[src/rtl/seg_bus_pkg.sv]
// rtl/seg_bus_pkg.sv - segment pattern and nibble constants for the display bus decoder
package seg_bus_pkg;

    // Active-high segment patterns, bit0=a ... bit6=g
    localparam logic [6:0] SEG_0     = 7'h3F;
    localparam logic [6:0] SEG_1     = 7'h06;
    localparam logic [6:0] SEG_2     = 7'h5B;
    localparam logic [6:0] SEG_3     = 7'h4F;
    localparam logic [6:0] SEG_4     = 7'h66;
    localparam logic [6:0] SEG_5     = 7'h6D;
    localparam logic [6:0] SEG_6     = 7'h7D;
    localparam logic [6:0] SEG_7     = 7'h07;
    localparam logic [6:0] SEG_8     = 7'h7F;
    localparam logic [6:0] SEG_9     = 7'h67;
    localparam logic [6:0] SEG_9_ALT = 7'h6F;
    localparam logic [6:0] SEG_BLANK = 7'h00;
    localparam logic [6:0] SEG_LO    = 7'h5C;

    // Nibbles reported for the two non-numeric glyphs
    localparam logic [3:0] NIB_BLANK = 4'hA;
    localparam logic [3:0] NIB_LO    = 4'hF;

endpackage

[src/rtl/seg_pattern_decode.sv]
// rtl/seg_pattern_decode.sv - combinational 7-segment pattern to nibble decoder
module seg_pattern_decode
    import seg_bus_pkg::*;
(
    input  logic [6:0] pattern,
    output logic       known,
    output logic       blank,
    output logic [3:0] nibble
);

    // Map each recognised glyph to its code; anything else is flagged unknown
    always_comb begin
        known  = 1'b1;
        blank  = 1'b0;
        nibble = 4'h0;
        case (pattern)
            SEG_0:     nibble = 4'h0;
            SEG_1:     nibble = 4'h1;
            SEG_2:     nibble = 4'h2;
            SEG_3:     nibble = 4'h3;
            SEG_4:     nibble = 4'h4;
            SEG_5:     nibble = 4'h5;
            SEG_6:     nibble = 4'h6;
            SEG_7:     nibble = 4'h7;
            SEG_8:     nibble = 4'h8;
            SEG_9:     nibble = 4'h9;
            SEG_9_ALT: nibble = 4'h9;
            SEG_BLANK: begin
                nibble = NIB_BLANK;
                blank  = 1'b1;
            end
            SEG_LO:    nibble = NIB_LO;
            default:   known  = 1'b0;
        endcase
    end

endmodule

[src/rtl/seg_bus_decoder.sv]
// rtl/seg_bus_decoder.sv - multiplexed 7-segment bus receiver and frame assembler
module seg_bus_decoder
    import seg_bus_pkg::*;
#(
    parameter int NUM_DIGITS    = 4,
    parameter int STABLE_CYCLES = 16
) (
    input  logic                    clk,
    input  logic                    reset,
    input  logic [6:0]              seg_n,
    input  logic [NUM_DIGITS-1:0]   dig_sel_n,
    output logic [4*NUM_DIGITS-1:0] value_bcd,
    output logic [NUM_DIGITS-1:0]   blank_mask,
    output logic                    value_valid,
    output logic                    code_err
);

    localparam int SW = NUM_DIGITS + 7;
    localparam int CW = $clog2(STABLE_CYCLES + 1);
    localparam logic [CW-1:0] CNT_MAX = CW'(STABLE_CYCLES);
    localparam logic [CW-1:0] CNT_PRE = CW'(STABLE_CYCLES - 1);

    logic [SW-1:0]           sync1;
    logic [SW-1:0]           sync2;
    logic [SW-1:0]           samp;
    logic [SW-1:0]           prev_samp;
    logic [CW-1:0]           cnt;
    logic [NUM_DIGITS-1:0]   strobe;
    logic [6:0]              segs;
    logic                    one_hot;
    logic                    stable;
    logic                    capture;
    logic                    dec_known;
    logic                    dec_blank;
    logic [3:0]              dec_nibble;
    logic [4*NUM_DIGITS-1:0] shadow_nib;
    logic [NUM_DIGITS-1:0]   shadow_blank;
    logic [NUM_DIGITS-1:0]   mask;
    logic                    frame_done;
    logic [NUM_DIGITS-1:0]   mask_base;

    // Two-stage synchroniser on the raw (active-low) bus
    always_ff @(posedge clk or posedge reset) begin
        if (reset) begin
            sync1 <= '0;
            sync2 <= '0;
        end else begin
            sync1 <= {dig_sel_n, seg_n};
            sync2 <= sync1;
        end
    end

    assign samp    = ~sync2;
    assign strobe  = samp[SW-1:7];
    assign segs    = samp[6:0];
    assign one_hot = $onehot(strobe);
    assign stable  = one_hot && (samp == prev_samp);
    // Capture exactly once, on the step into saturation
    assign capture = stable && (cnt == CNT_PRE);

    // Stability counter: runs while the one-hot sample repeats, saturates at the threshold
    always_ff @(posedge clk or posedge reset) begin
        if (reset) begin
            prev_samp <= '0;
            cnt       <= '0;
        end else begin
            prev_samp <= samp;
            if (!stable) begin
                cnt <= '0;
            end else if (cnt != CNT_MAX) begin
                cnt <= cnt + CW'(1);
            end
        end
    end

    seg_pattern_decode u_decode (
        .pattern (segs),
        .known   (dec_known),
        .blank   (dec_blank),
        .nibble  (dec_nibble)
    );

    assign frame_done = &mask;
    // A completed frame hands off this cycle, so a simultaneous capture starts from empty
    assign mask_base  = frame_done ? '0 : mask;

    // Shadow/mask assembly and publication of completed frames
    always_ff @(posedge clk or posedge reset) begin
        if (reset) begin
            shadow_nib   <= '0;
            shadow_blank <= '0;
            mask         <= '0;
            value_bcd    <= '0;
            blank_mask   <= '0;
            value_valid  <= 1'b0;
            code_err     <= 1'b0;
        end else begin
            value_valid <= 1'b0;
            code_err    <= 1'b0;
            mask        <= mask_base;
            if (frame_done) begin
                value_bcd   <= shadow_nib;
                blank_mask  <= shadow_blank;
                value_valid <= 1'b1;
            end
            if (capture) begin
                if (dec_known) begin
                    for (int i = 0; i < NUM_DIGITS; i++) begin
                        if (strobe[i]) begin
                            shadow_nib[4*i +: 4] <= dec_nibble;
                            shadow_blank[i]      <= dec_blank;
                        end
                    end
                    mask <= mask_base | strobe;
                end else begin
                    code_err     <= 1'b1;
                    mask         <= '0;
                    shadow_nib   <= '0;
                    shadow_blank <= '0;
                end
            end
        end
    end

endmodule

[config.mk]
export PLATFORM = ihp-sg13g2
export DESIGN_NAME = seg_bus_decoder
export DESIGN_NICKNAME = d
export VERILOG_FILES = /design/src/rtl/seg_bus_pkg.sv /design/src/rtl/seg_pattern_decode.sv /design/src/rtl/seg_bus_decoder.sv
export SDC_FILE = /design/constraint.sdc
export NUM_CORES = 1
export LEC_CHECK = 0
export ABC_AREA = 1
export BUFFER_PORTS_ARGS = -buffer_cell sg13g2_buf_4
export CORE_MARGIN = 25
export CORE_UTILIZATION = 45
export CTS_BUF_LIST = sg13g2_buf_4
export CTS_CLUSTER_DIAMETER = 150
export DETAILED_ROUTE_END_ITERATION = 8
export PLACE_DENSITY_LB_ADDON = 0.15
export SLEW_MARGIN = 25
export SYNTH_ARGS = -nofsm -noshare
export SYNTH_HDL_FRONTEND = slang
export SYNTH_SLANG_ARGS = --single-unit
[constraint.sdc]
create_clock -name clk -period 2 [get_ports clk]
set_clock_uncertainty 0.1 [all_clocks]
set_input_delay 0.3 -clock clk [delete_from_list [all_inputs] [get_ports clk]]
set_output_delay 0.3 -clock clk [all_outputs]
set_load 0.02 [all_outputs]
Yosys cells after proc, flatten, opt, wreduce, memory -nomap -nowiden
Cells that the tools add are included.
W data, S select, Z words.
{ "word_totals": {"in_bits": 13, "elab_cells": 75, "reg_bits": 84, "output_inout_bits": 22} }
{ "classes": {"bitwise_logic": 2, "n_reduce_logical": 10, "muxes": 21, "add_sub_neg": 4, "n_eq_ne": 21} }
{ "ops": {"columns": ["cell", "n"], "rows": [
  ["$eq A7 B7 Y1 const B", 9],
  ["$pmux W4 S11", 1],
  ["$mux W4", 8],
  ["$mux W16", 1],
  ["$eq A7 B3 Y1 const B", 2],
  ["$reduce_or A13 Y1", 1],
  ["$eq A11 B11 Y1", 1],
  ["$not A11 Y11", 1],
  ["$mux W5", 2],
  ["$mux W1", 9],
  ["$ne A2 B2 Y1 const B", 4],
  ["$reduce_and A2 Y1", 4],
  ["$eq A7 B6 Y1 const B", 1],
  ["$logic_not A7 Y1", 1],
  ["$add A5 B1 Y5 const B", 1],
  ["$eq A5 B4 Y1 const B", 1],
  ["$ne A5 B5 Y1 const B", 1],
  ["$add A1 B1 Y2", 2],
  ["$or A4 B4 Y4", 1],
  ["$reduce_and A4 Y1", 1],
  ["$add A2 B2 Y3", 1],
  ["$eq A3 B1 Y1 const B", 1],
  ["$logic_and A1 B1 Y1", 2],
  ["$ne A2 B1 Y1 const B", 1],
  ["$reduce_or A2 Y1", 1]
]} }

Logic depth before layout (Yosys ltp)
Gate-level depths: netlist of the first run.
{ "logic_depth": {"word_depth": 7, "depth_mapped": 12, "depth_no_buf": 11} }

By module
Synthesis of the first run repeated with hierarchy kept, for this count alone.
{ "hier_totals": {"hier_cells": 343, "hier_area_um2": 6484.7} }
{ "modules_own_cells": {"columns": ["mod", "cells_per_inst", "seq_area_each_um2", "n_inst", "area_per_inst_um2"], "rows": [
  ["seg_bus_decoder", 284, 4115.1, 1, 5934.9],
  ["seg_pattern_decode", 59, 0.0, 1, 549.8]
]} }

Least setup slack after synthesis of the first run
No wires, ideal clock.
{ "synth_timing": {"path_type": "reg2reg", "startpoint": "register sync2[5]", "endpoint": "register shadow_blank[0]", "slack_ps": 790, "t_required_ps": 1782, "n_path_buf": 0, "synth_period_minus_slack_ps": 1210, "t_arrival_ps": 992, "path_stages_with_launch": 9, "cell_sequence": "dfrbpq_1 > xnor2_1 > nor2_1 > nand3_1 > nor2_2 > nand2_2 > a21oi_2 > nand2_1 > nand2_1"} }
{ "synth_via": {"elab_chain_cells": 6, "elab_cells_between_ends": 24, "cone_classes": "14 x eq/ne; 4 x mux; 1 x bitwise; 5 x reduce/logical"} }
{ "synth_rtl": {"columns": ["element", "line_no", "rtl"], "rows": [
  ["start, declared", "seg_bus_decoder.sv:24", "logic [SW-1:0] sync2;"],
  ["start signal, assigned", "seg_bus_decoder.sv:49", "sync2 <= sync1;"],
  ["$not A11 Y11 *", "seg_bus_decoder.sv:53", "assign samp = ~sync2;"],
  ["$eq A7 B6 Y1, or another cell as far along", "seg_pattern_decode.sv:16", "case (pattern)"],
  ["$reduce_or A13 Y1 (no source line)", null, null],
  ["$mux W1", "seg_pattern_decode.sv:16", null],
  ["$ne A2 B2 Y1 (no source line)", null, null],
  ["$reduce_and A2 Y1 (no source line)", null, null],
  ["end signal, assigned by index", "seg_bus_decoder.sv:111", "shadow_blank[i] <= dec_blank;"],
  ["end, declared", "seg_bus_decoder.sv:37", "logic [NUM_DIGITS-1:0] shadow_blank;"]
]} }
Every way passes the cells marked *; elsewhere a longest branch is shown, timed or not. The select of a mux whose other input is x is not followed.
A chain may end at the register's enable or synchronous reset.

Final worst setup path of the first run
{ "layout_timing": {"startpoint": "register sync2[4]", "endpoint": "register mask[3]"} }
{ "layout_via": {"elab_chain_cells": 6, "elab_cells_between_ends": 21, "cone_classes": "13 x eq/ne; 3 x mux; 1 x bitwise; 4 x reduce/logical"} }
{ "layout_rtl": {"columns": ["element", "line_no", "rtl"], "rows": [
  ["$not A11 Y11 *", "seg_bus_decoder.sv:53", null],
  ["$eq A7 B6 Y1, or another cell as far along", "seg_pattern_decode.sv:16", null],
  ["$reduce_or A13 Y1 (no source line)", null, null],
  ["$mux W1", "seg_pattern_decode.sv:16", null],
  ["$mux W4", "seg_bus_decoder.sv:107", "if (dec_known) begin"],
  ["$mux W4 *", "seg_bus_decoder.sv:106", "if (capture) begin"],
  ["end signal, assigned", "seg_bus_decoder.sv:100", "mask <= mask_base;"],
  ["end signal, assigned", "seg_bus_decoder.sv:114", "mask <= mask_base | strobe;"],
  ["end, declared", "seg_bus_decoder.sv:38", "logic [NUM_DIGITS-1:0] mask;"]
]} }
Every way passes the cells marked *; elsewhere a longest branch is shown, timed or not.

==> results of run 1 <==
[Yosys cell counts (all sizes together)]
cell and instances:
xor2 7, and3 1, nor4 3, xnor2 6, inv 28, nor2 34
nand2b 1, nand3 31, o21ai 2, nand4 2, mux2 20, nor3 3
nor2b 1, dfrbpq 84, buf 5, a21oi 10, nand2 90
[cells by family after synthesis]
group	Yosys count	share of synthesized area, %
compound gates	12	2.062
xor+xnor	13	2.979
buf+inv	33	3.495
flops	84	64.97
mux	20	5.729
simple gates	166	20.77
[critical path, stage by stage, from the launching register on]
cell and delay (ps):
sg13g2_dfrbpq_1 270, sg13g2_nand3_1 160, sg13g2_nor2_1 110, sg13g2_nand2_1 140, sg13g2_inv_2 100, sg13g2_nor2_1 70, sg13g2_nand2_1 40, sg13g2_nor2b_1 50
sg13g2_nand2_2 80, sg13g2_buf_1 170, sg13g2_inv_1 110, sg13g2_a21oi_1 80
[report_power, final]
part	switching [mW]	internal (mW)
sequential	0.0153	2.27
clock	0.378	0.328
combinational	0.0528	0.0446
[metal layers]
layer | wire, um | vias up
Metal5 | 4 | -
Metal2 | 5179 | 996
Metal1 | - | 1293
Metal3 | 4280 | 29
Metal4 | 94 | 2
[state kept, by name, summed over array words and instances, names as in the netlist]
signal,cells
prev_samp,11
sync1,11
value_valid,1
blank_mask,4
sync2,11
code_err,1
shadow_blank,4
value_bcd,16
mask,4
cnt,5
shadow_nib,16
[area by class of cell]
cell class / count / share of cell area (%)
clock inverter: 12 / 0.8834
clock buffer: 17 / 3.337
inverter: 28 / 2.110
timing repair buffer: 64 / 10.99
sequential: 84 / 55.66
multi-input combinational: 211 / 27.02
[through the flow]
step	instances	util [%]	power [mW]	hold slack, ps
after global routing	416	53.44	3.190	97.87
final	416	53.44	3.092	96.47
after global placement	376	49.88	2.401	84.32
after floorplan	328	-	2.368	83.58
after detailed placement	376	49.88	2.402	84.22
after CTS	416	53.44	3.113	94.96
[worst min-delay path by stage]
stage | startpoint | end | slack, ps
detailed placement | sync1[0] | sync2[0] | 80
floorplan | sync1[0] | sync2[0] | 80
CTS | sync1[5] | sync2[5] | 90
global route | sync1[1] | sync2[1] | 100
global placement | sync1[3] | sync2[3] | 80
finish | sync1[0] | sync2[0] | 100
==> metrics, run 1 <==
area inside the core boundary=0.01384 mm2; worst endpoint data arrival time=1650 ps; Residual DRC=0; final critical path time including I/O delays and setup=1597 ps; Peak supply drop=4.302 mV; count of warnings emitted by yosys=1; post-route fraction of the period consumed by the critical path=79.84%; cells resized by post-CTS repair=0; worst setup slack before clock tree synthesis=434.4 ps; library cell occupying the most area in the post-synthesis netlist=sg13g2_dfrbpq_1; status=finished with violations; highest fanout seen on the critical path=8; row count=31; proportion of layout cells with a drive suffix above 1=15.38%; worst reg2reg startpoint=sync2[4]; Boundary Pins=35; buffer depth of the longest clock path=2; routed vias=2,320; Die Area=0.02844 mm2; total of flip-flops plus latches after synthesis=84; area of the multi-input gates=0.001998 mm2; post-route antenna net violation count=0; Final Wtd Congestion=0.4828; Antenna diodes=0; Power per Cell Area=418.2 mW/mm2; Netlist cell types=23; R2R setup slack=400 ps; number of violations of the max-capacitance limit=0; share of the yosys chip area belonging to registers=64.97%; fin worst setup slack=403.3 ps; max-fanout violation count=1; largest net degree at the start of global routing=17; number of buffers inserted by hold repair at cts=11; die span in x=168.6 um; number of setup buffers added after CTS=0; CTS buffer count=17; # port buffers=34; maximum frequency from static timing analysis=0.6263 GHz; kind of start point of the critical path=flop; layer carrying the most global-route usage=Metal2; routed wirelength normalized by instance count=22.98 um; area of the mapped netlist=0.006334 mm2; Final Max Tran Viols=0; number of iterations in the first detailed-routing pass=4; Clock Sinks=84; number of stages on the worst hold path=0; Design Area, Final=0.007394 mm2; transition time at the pin with the least slew margin=331.9 ps; die height=168.6 um; Net count, final=419; capture point of the worst reg-to-reg path=mask[3]; DRT iter0 DRCs=61; post-synthesis to final-layout area growth=16.73%; total negative slack for setup checks=0 ps; count of cells along the worst register-to-register path=11; Hold/Removal Path Class=reg -> reg; master cell of the clock root buffer=sg13g2_buf_4; number of setup violations in the final report=0; footprint of the flip-flops and latches=0.004115 mm2; Synth Instances=328; Worst EP required=2060 ps; number of antenna violations at the first check in global routing=0; CP Capture Point=mask[3]; hpwl dp=7.237 mm; CTS HTree Levels=4; Synth top area share=64.97%; commonest non-fill, non-tap cells in the layout=sg13g2_nand2_1, sg13g2_dfrbpq_1, sg13g2_buf_4; setup repair after global routing missed its margin=no; TritonCTS clock tree=done; All-Layer GR Usage=4.826%; violations in the final reports=max-fanout violations; hold violation count in the final report=0; clock-pin slew on the worst setup and hold paths=50 ps; Metal2 routing resource usage after global routing=11.82%; type of the setup path with the least slack=reg -> reg; total gr overflow=0; source-to-sink clock delay at the later pin of the worst-skew pair=290 ps; vias per cell=5.577; ranking of synthesized cells by area=sg13g2_dfrbpq_1, sg13g2_nand2_1, sg13g2_mux2_1; worst slew margin relative to its limit=86.76%; endpoint class of the critical path=flop; Post-Route WL=9.560 mm; Metal3 Use GR=7.908%; Static Leak=445.7 nW; critical path launch point=sync2[4]; net count after synthesis=341; vias in the first global route=2,468; wire length of the first global-routing pass=15.42 mm; starting utilization of the core area=45.78%; inserted tap cell count=0; Filler Cell Count=737; Avg Synthesized Cell Area=19.31 um2; cell area after placement=0.006902 mm2; grt Metal4 use=0%; leading cell type in the layout, fill and taps excluded=sg13g2_nand2_1
Power figures use the tool's default switching activity.
==> run 2, diff against run 1 <==
==> constraint.sdc (replaced) <==
create_clock -name clk -period 1.6 [get_ports clk]
set_clock_uncertainty 0.1 [all_clocks]
set_input_delay 0.24 -clock clk [delete_from_list [all_inputs] [get_ports clk]]
set_output_delay 0.24 -clock clk [all_outputs]
set_load 0.02 [all_outputs]
==> run 2 against run 1 <==
  * The flow still finishes with violations (max-fanout violations)
  * Combinational power rose by 27%
  * Design area rose by 1.5%
  * First-iteration DRC count rose by 25%
  * Register-to-register slack got worse by 250 ps
  * Wire length rose by 0.63%
  * Core utilization rose by 0.79 points
==> metrics, run 2 (synthesis results as in run 1) <==
Power per Cell Area=516.5 mW/mm2; number of setup violations in the final report=0; buffer depth of the longest clock path=2; transition time at the pin with the least slew margin=374.2 ps; wire length on Metal4=55 um; Peak supply drop=8.012 mV; number of antenna violations at the first check in global routing=0; type of the setup path with the least slack=reg -> reg; worst slew margin relative to its limit=85.08%; DRT iter0 DRCs=76; proportion of layout cells with a drive suffix above 1=17.92%; Die Area=0.02844 mm2; total negative slack for setup checks=0 ps; CTS buffer count=17; commonest non-fill, non-tap cells in the layout=sg13g2_nand2_1, sg13g2_dfrbpq_1, sg13g2_buf_4; die height=168.6 um; sum of routed wire segments on Metal2=5.055 mm; endpoint class of the critical path=flop; area inside the core boundary=0.01384 mm2; Static Leak=438.5 nW; final critical path time including I/O delays and setup=1443 ps; leading cell type in the layout, fill and taps excluded=sg13g2_nand2_1; source-to-sink clock delay at the later pin of the worst-skew pair=290 ps; worst hold slack after final layout=95.77 ps; Final Wtd Congestion=0.4802; post-synthesis to final-layout area growth=18.45%; highest fanout seen on the critical path=7; All-Layer GR Usage=4.961%; status=finished with violations; hpwl dp=7.180 mm; number of iterations in the first detailed-routing pass=4; Antenna diodes=0; wire length of the first global-routing pass=15.80 mm; kind of start point of the critical path=flop; Residual DRC=0; post-route antenna net violation count=0; Net count, final=427; starting utilization of the core area=45.78%; Worst EP required=1660 ps; Hold/Removal Path Class=reg -> reg; inserted tap cell count=0; largest registers=shadow_nib: 16 flops, value_bcd: 16 flops; worst endpoint data arrival time=1510 ps; row count=31; count of cells along the worst register-to-register path=10; CTS HTree Levels=4; vias per cell=5.453; max-fanout violation count=1; Boundary Pins=35; # port buffers=34; Final Max Tran Viols=0; die span in x=168.6 um; total gr overflow=0; hold violation count in the final report=0; number of violations of the max-capacitance limit=0; routed vias=2,312; Metal3 wirelength from detailed routing=4.509 mm; number of stages on the worst hold path=0; clock-pin slew on the worst setup and hold paths=40 ps; Post-Route WL=9.620 mm; routed wirelength normalized by instance count=22.69 um; master cell of the clock root buffer=sg13g2_buf_4; violations in the final reports=max-fanout violations; post-route fraction of the period consumed by the critical path=90.20%; Clock Sinks=84; largest net degree at the start of global routing=17; highest metal layer used by the detailed router=Metal4; setup repair after global routing missed its margin=no; TritonCTS clock tree=done; vias in the first global route=2,475; maximum frequency from static timing analysis=0.6929 GHz; Filler Cell Count=752
## run 2: changes by cell type in the layout (fill, tap and decap cells not counted), sizes merged
cell / previous run / this run
buf: 70 / 78
## run 2: final timing paths
kind / startpoint / endpoint / slack [ps]
max: sync2[7] / shadow_nib[8] / 160
min: sync1[5] / sync2[5] / 100
max reg2reg: sync2[7] / shadow_nib[8] / 160
min reg2reg: sync1[5] / sync2[5] / 100
max in group asynchronous: reset / sync2[5] / 840
min in group asynchronous: reset / shadow_nib[5] / 130
## run 2: layout make-up
cell class	count	area, um2	area share (%)
Inverter	28	157.9	2.104
Timing Repair Buffer	72	903.6	12.04
Sequential cell	84	4124	54.97
Clock inverter	12	65.32	0.8706
Multi-Input combinational cell	211	2005	26.72
Clock buffer	17	246.8	3.289
## run 2: critical path, stage by stage, from the launching register on
cell             delay, ps
sg13g2_dfrbpq_1        270
sg13g2_xor2_1          140
sg13g2_nand2_1          70
sg13g2_nor2_1           80
sg13g2_nand2_2          90
sg13g2_nor2_2           80
sg13g2_buf_8           100
sg13g2_nand2_2         110
sg13g2_a21oi_2         140
sg13g2_nand2_1          70
sg13g2_nand2_1          60
## run 2: metrics by stage
stage               utilization [%]  cell area [um2]  setup WS (ps)  std cells  power [mW]
floorplan                         -             6336          320.2        328       2.960
global placement              50.26             6955          120.1        381       3.003
detailed placement            50.26             6955          112.9        381       3.004
CTS                           53.82             7446          94.49        421       3.902
global route                  54.22             7503          24.76        424       4.005
finish                        54.22             7503          156.8        424       3.875
## run 2: power by group
| group | total, mW | switching [mW] | internal (mW) |
|---|---|---|---|
| clock network | 0.887 | 0.477 | 0.410 |
| logic | 0.124 | 0.0664 | 0.0577 |
| registers | 2.86 | 0.0195 | 2.84 |
| total | 3.88 | 0.563 | 3.31 |
## run 2: what timing repair did
item                                    CTS  global route
gates resized for setup                   0             8
setup buffers                             0             3
hold buffers                             11             0
hold endpoints to repair                 11             0
endpoints found under the setup margin    0            24
## run 2: layer usage
| metal | GRT usage [%] | vias up |
|---|---|---|
| Metal1 | - | 1302 |
| Metal2 | 12.20 | 996 |
| Metal3 | 8.091 | 14 |
| Metal4 | 0 | 0 |
| Metal5 | 0 | - |
==> run 3, diff against run 2 <==
--- a/config.mk
+++ b/config.mk
@@ -12,6 +12,7 @@
 export CTS_BUF_LIST = sg13g2_buf_4
 export CTS_CLUSTER_DIAMETER = 150
 export DETAILED_ROUTE_END_ITERATION = 8
+export GPL_TIMING_DRIVEN = 0
 export PLACE_DENSITY_LB_ADDON = 0.15
 export SLEW_MARGIN = 25
 export SYNTH_ARGS = -nofsm -noshare
==> run 3 against run 2 <==
  * The run still ends with max-fanout violations unresolved
  * Core utilization is 0.60 points higher
  * Via count is 4.6% higher
  * Flip-flop and latch count stayed put
  * Critical path depth stayed put
  * Non-clock buffer count is 7 higher
  * Global-route usage is 0.097 points higher
  * Largest cell class unchanged
  * Largest power group unchanged
==> metrics, run 3 (synthesis results as in run 1) <==
total gr overflow=0; Max stage delay cell, worst path=sg13g2_dfrbpq_1; most used cell, CP=sg13g2_buf_1; post-route fraction of the period consumed by the critical path=90.78%; transition time at the pin with the least slew margin=389.5 ps; cell area after placement=0.006967 mm2; maximum frequency from static timing analysis=0.6885 GHz; Post-Route WL=9.961 mm; buffer depth of the longest clock path=2; type of the setup path with the least slack=reg -> reg; CTS HTree Levels=4; die height=168.6 um; status=finished with violations; number of antenna violations at the first check in global routing=0; number of setup violations in the final report=0; leading cell type in the layout, fill and taps excluded=sg13g2_nand2_1; violations in the final reports=max-fanout violations; Filler Cell Count=759; wire length of the first global-routing pass=16.19 mm; area inside the core boundary=0.01384 mm2; CTS buffer count=17; post-route antenna net violation count=0; source-to-sink clock delay at the later pin of the worst-skew pair=290 ps; routed vias=2,418; clock-pin slew on the worst setup and hold paths=40 ps; kind of start point of the critical path=flop; endpoint class of the critical path=flop; family with the most delay on the worst path=simple AND/OR/NAND/NOR gates; Static Leak=432.6 nW; Hold/Removal Path Class=reg -> reg; inserted tap cell count=0; post-layout total power=3.866 mW; largest registers=shadow_nib: 16 flops, value_bcd: 16 flops; Residual DRC=0; Metal3 wirelength from detailed routing=4.759 mm; Power per Cell Area=509.6 mW/mm2; count of buffering cells on the critical path with inverters included=3; # port buffers=34; master cell of the clock root buffer=sg13g2_buf_4; highest fanout seen on the critical path=6; Clock Sinks=84; Design Area, Final=0.007586 mm2; DRT iter0 DRCs=91; largest net degree at the start of global routing=17; sum of routed wire segments on Metal2=5.079 mm; vias per cell=5.610; Peak supply drop=4.490 mV; series of cell instances along the critical path=xor2_1, nand2_1, nor2_1, nand2_2, nor2_2, buf_1, nand3_1, buf_4, buf_1, a21oi_1; wire length on Metal4=122 um; Die Area=0.02844 mm2; share of the core filled with cells in the final layout=54.83%; worst endpoint data arrival time=1510 ps; delay of the slowest cell on the worst path=240 ps; starting utilization of the core area=45.78%; hold violation count in the final report=0; number of iterations in the first detailed-routing pass=4; routed wirelength normalized by instance count=23.11 um; hpwl dp=7.374 mm; Boundary Pins=35; die span in x=168.6 um; All-Layer GR Usage=5.057%; number of violations of the max-capacitance limit=0; Final Wtd Congestion=0.4812; Antenna diodes=0; post-synthesis to final-layout area growth=19.77%; R2R setup slack=150 ps; row count=31; TritonCTS clock tree=done; max-fanout violation count=1; commonest non-fill, non-tap cells in the layout=sg13g2_nand2_1, sg13g2_dfrbpq_1, sg13g2_buf_4; proportion of layout cells with a drive suffix above 1=18.56%; setup repair after global routing missed its margin=no; vias in the first global route=2,621; Worst EP required=1660 ps; worst slew margin relative to its limit=84.46%; Net count, final=434; final critical path time including I/O delays and setup=1452 ps; Final Max Tran Viols=0
[run 3: final timing paths]
check,from,end,cells after the start
setup / recovery,sync2[2],mask[2],10
hold / removal,sync1[8],sync2[8],0
setup reg to reg,sync2[2],mask[2],10
hold reg to reg,sync1[8],sync2[8],0
max in group asynchronous,reset,sync1[1],6
min in group asynchronous,reset,sync2[6],3
[run 3: routing by layer]
layer   track usage, %  up-vias  part of all wire (%)
Metal2           11.91     1078                    51
Metal3           8.653       22                    48
Metal5               0        -                     0
Metal4               0        0                   1.2
Metal1               -     1318                     -
[run 3: what timing repair did]
| action | CTS | global route |
|---|---|---|
| cloned | 0 | 0 |
| endpoints found under the hold margin | 11 | 0 |
| setup buffers | 0 | 10 |
| hold buffers | 11 | 0 |
| gates resized for setup | 2 | 10 |
| pin swaps | 0 | 6 |
| endpoints found under the setup margin | 15 | 24 |
[run 3: stage by stage]
stage	cells	setup WS (ps)	hold WS, ps	TNS (ps)
CTS	421	29.97	96.77	0
detailed placement	381	-14.45	84.22	-14.49
global placement	362	-24.75	83.61	-621.3
finish	431	147.6	93.81	0
floorplan	328	320.2	83.58	0
global route	431	9.492	94.79	0
[run 3: cell type report]
cell class,count,area [um2],area share (%)
Timing Repair Buffer,74,914.5,12.05
Clock inverter,12,65.32,0.8610
Inverter,28,157.9,2.081
Clock buffer,17,246.8,3.253
Sequential cell,84,4122,54.34
Multi-Input combinational cell,211,2012,26.52
Buffer,5,67.13,0.8850
[run 3: power by group]
| part | switching (mW) | internal (mW) |
|---|---|---|
| clock | 0.464 | 0.410 |
| combinational | 0.0703 | 0.0595 |
| sequential | 0.0179 | 2.84 |
| total | 0.552 | 3.31 |
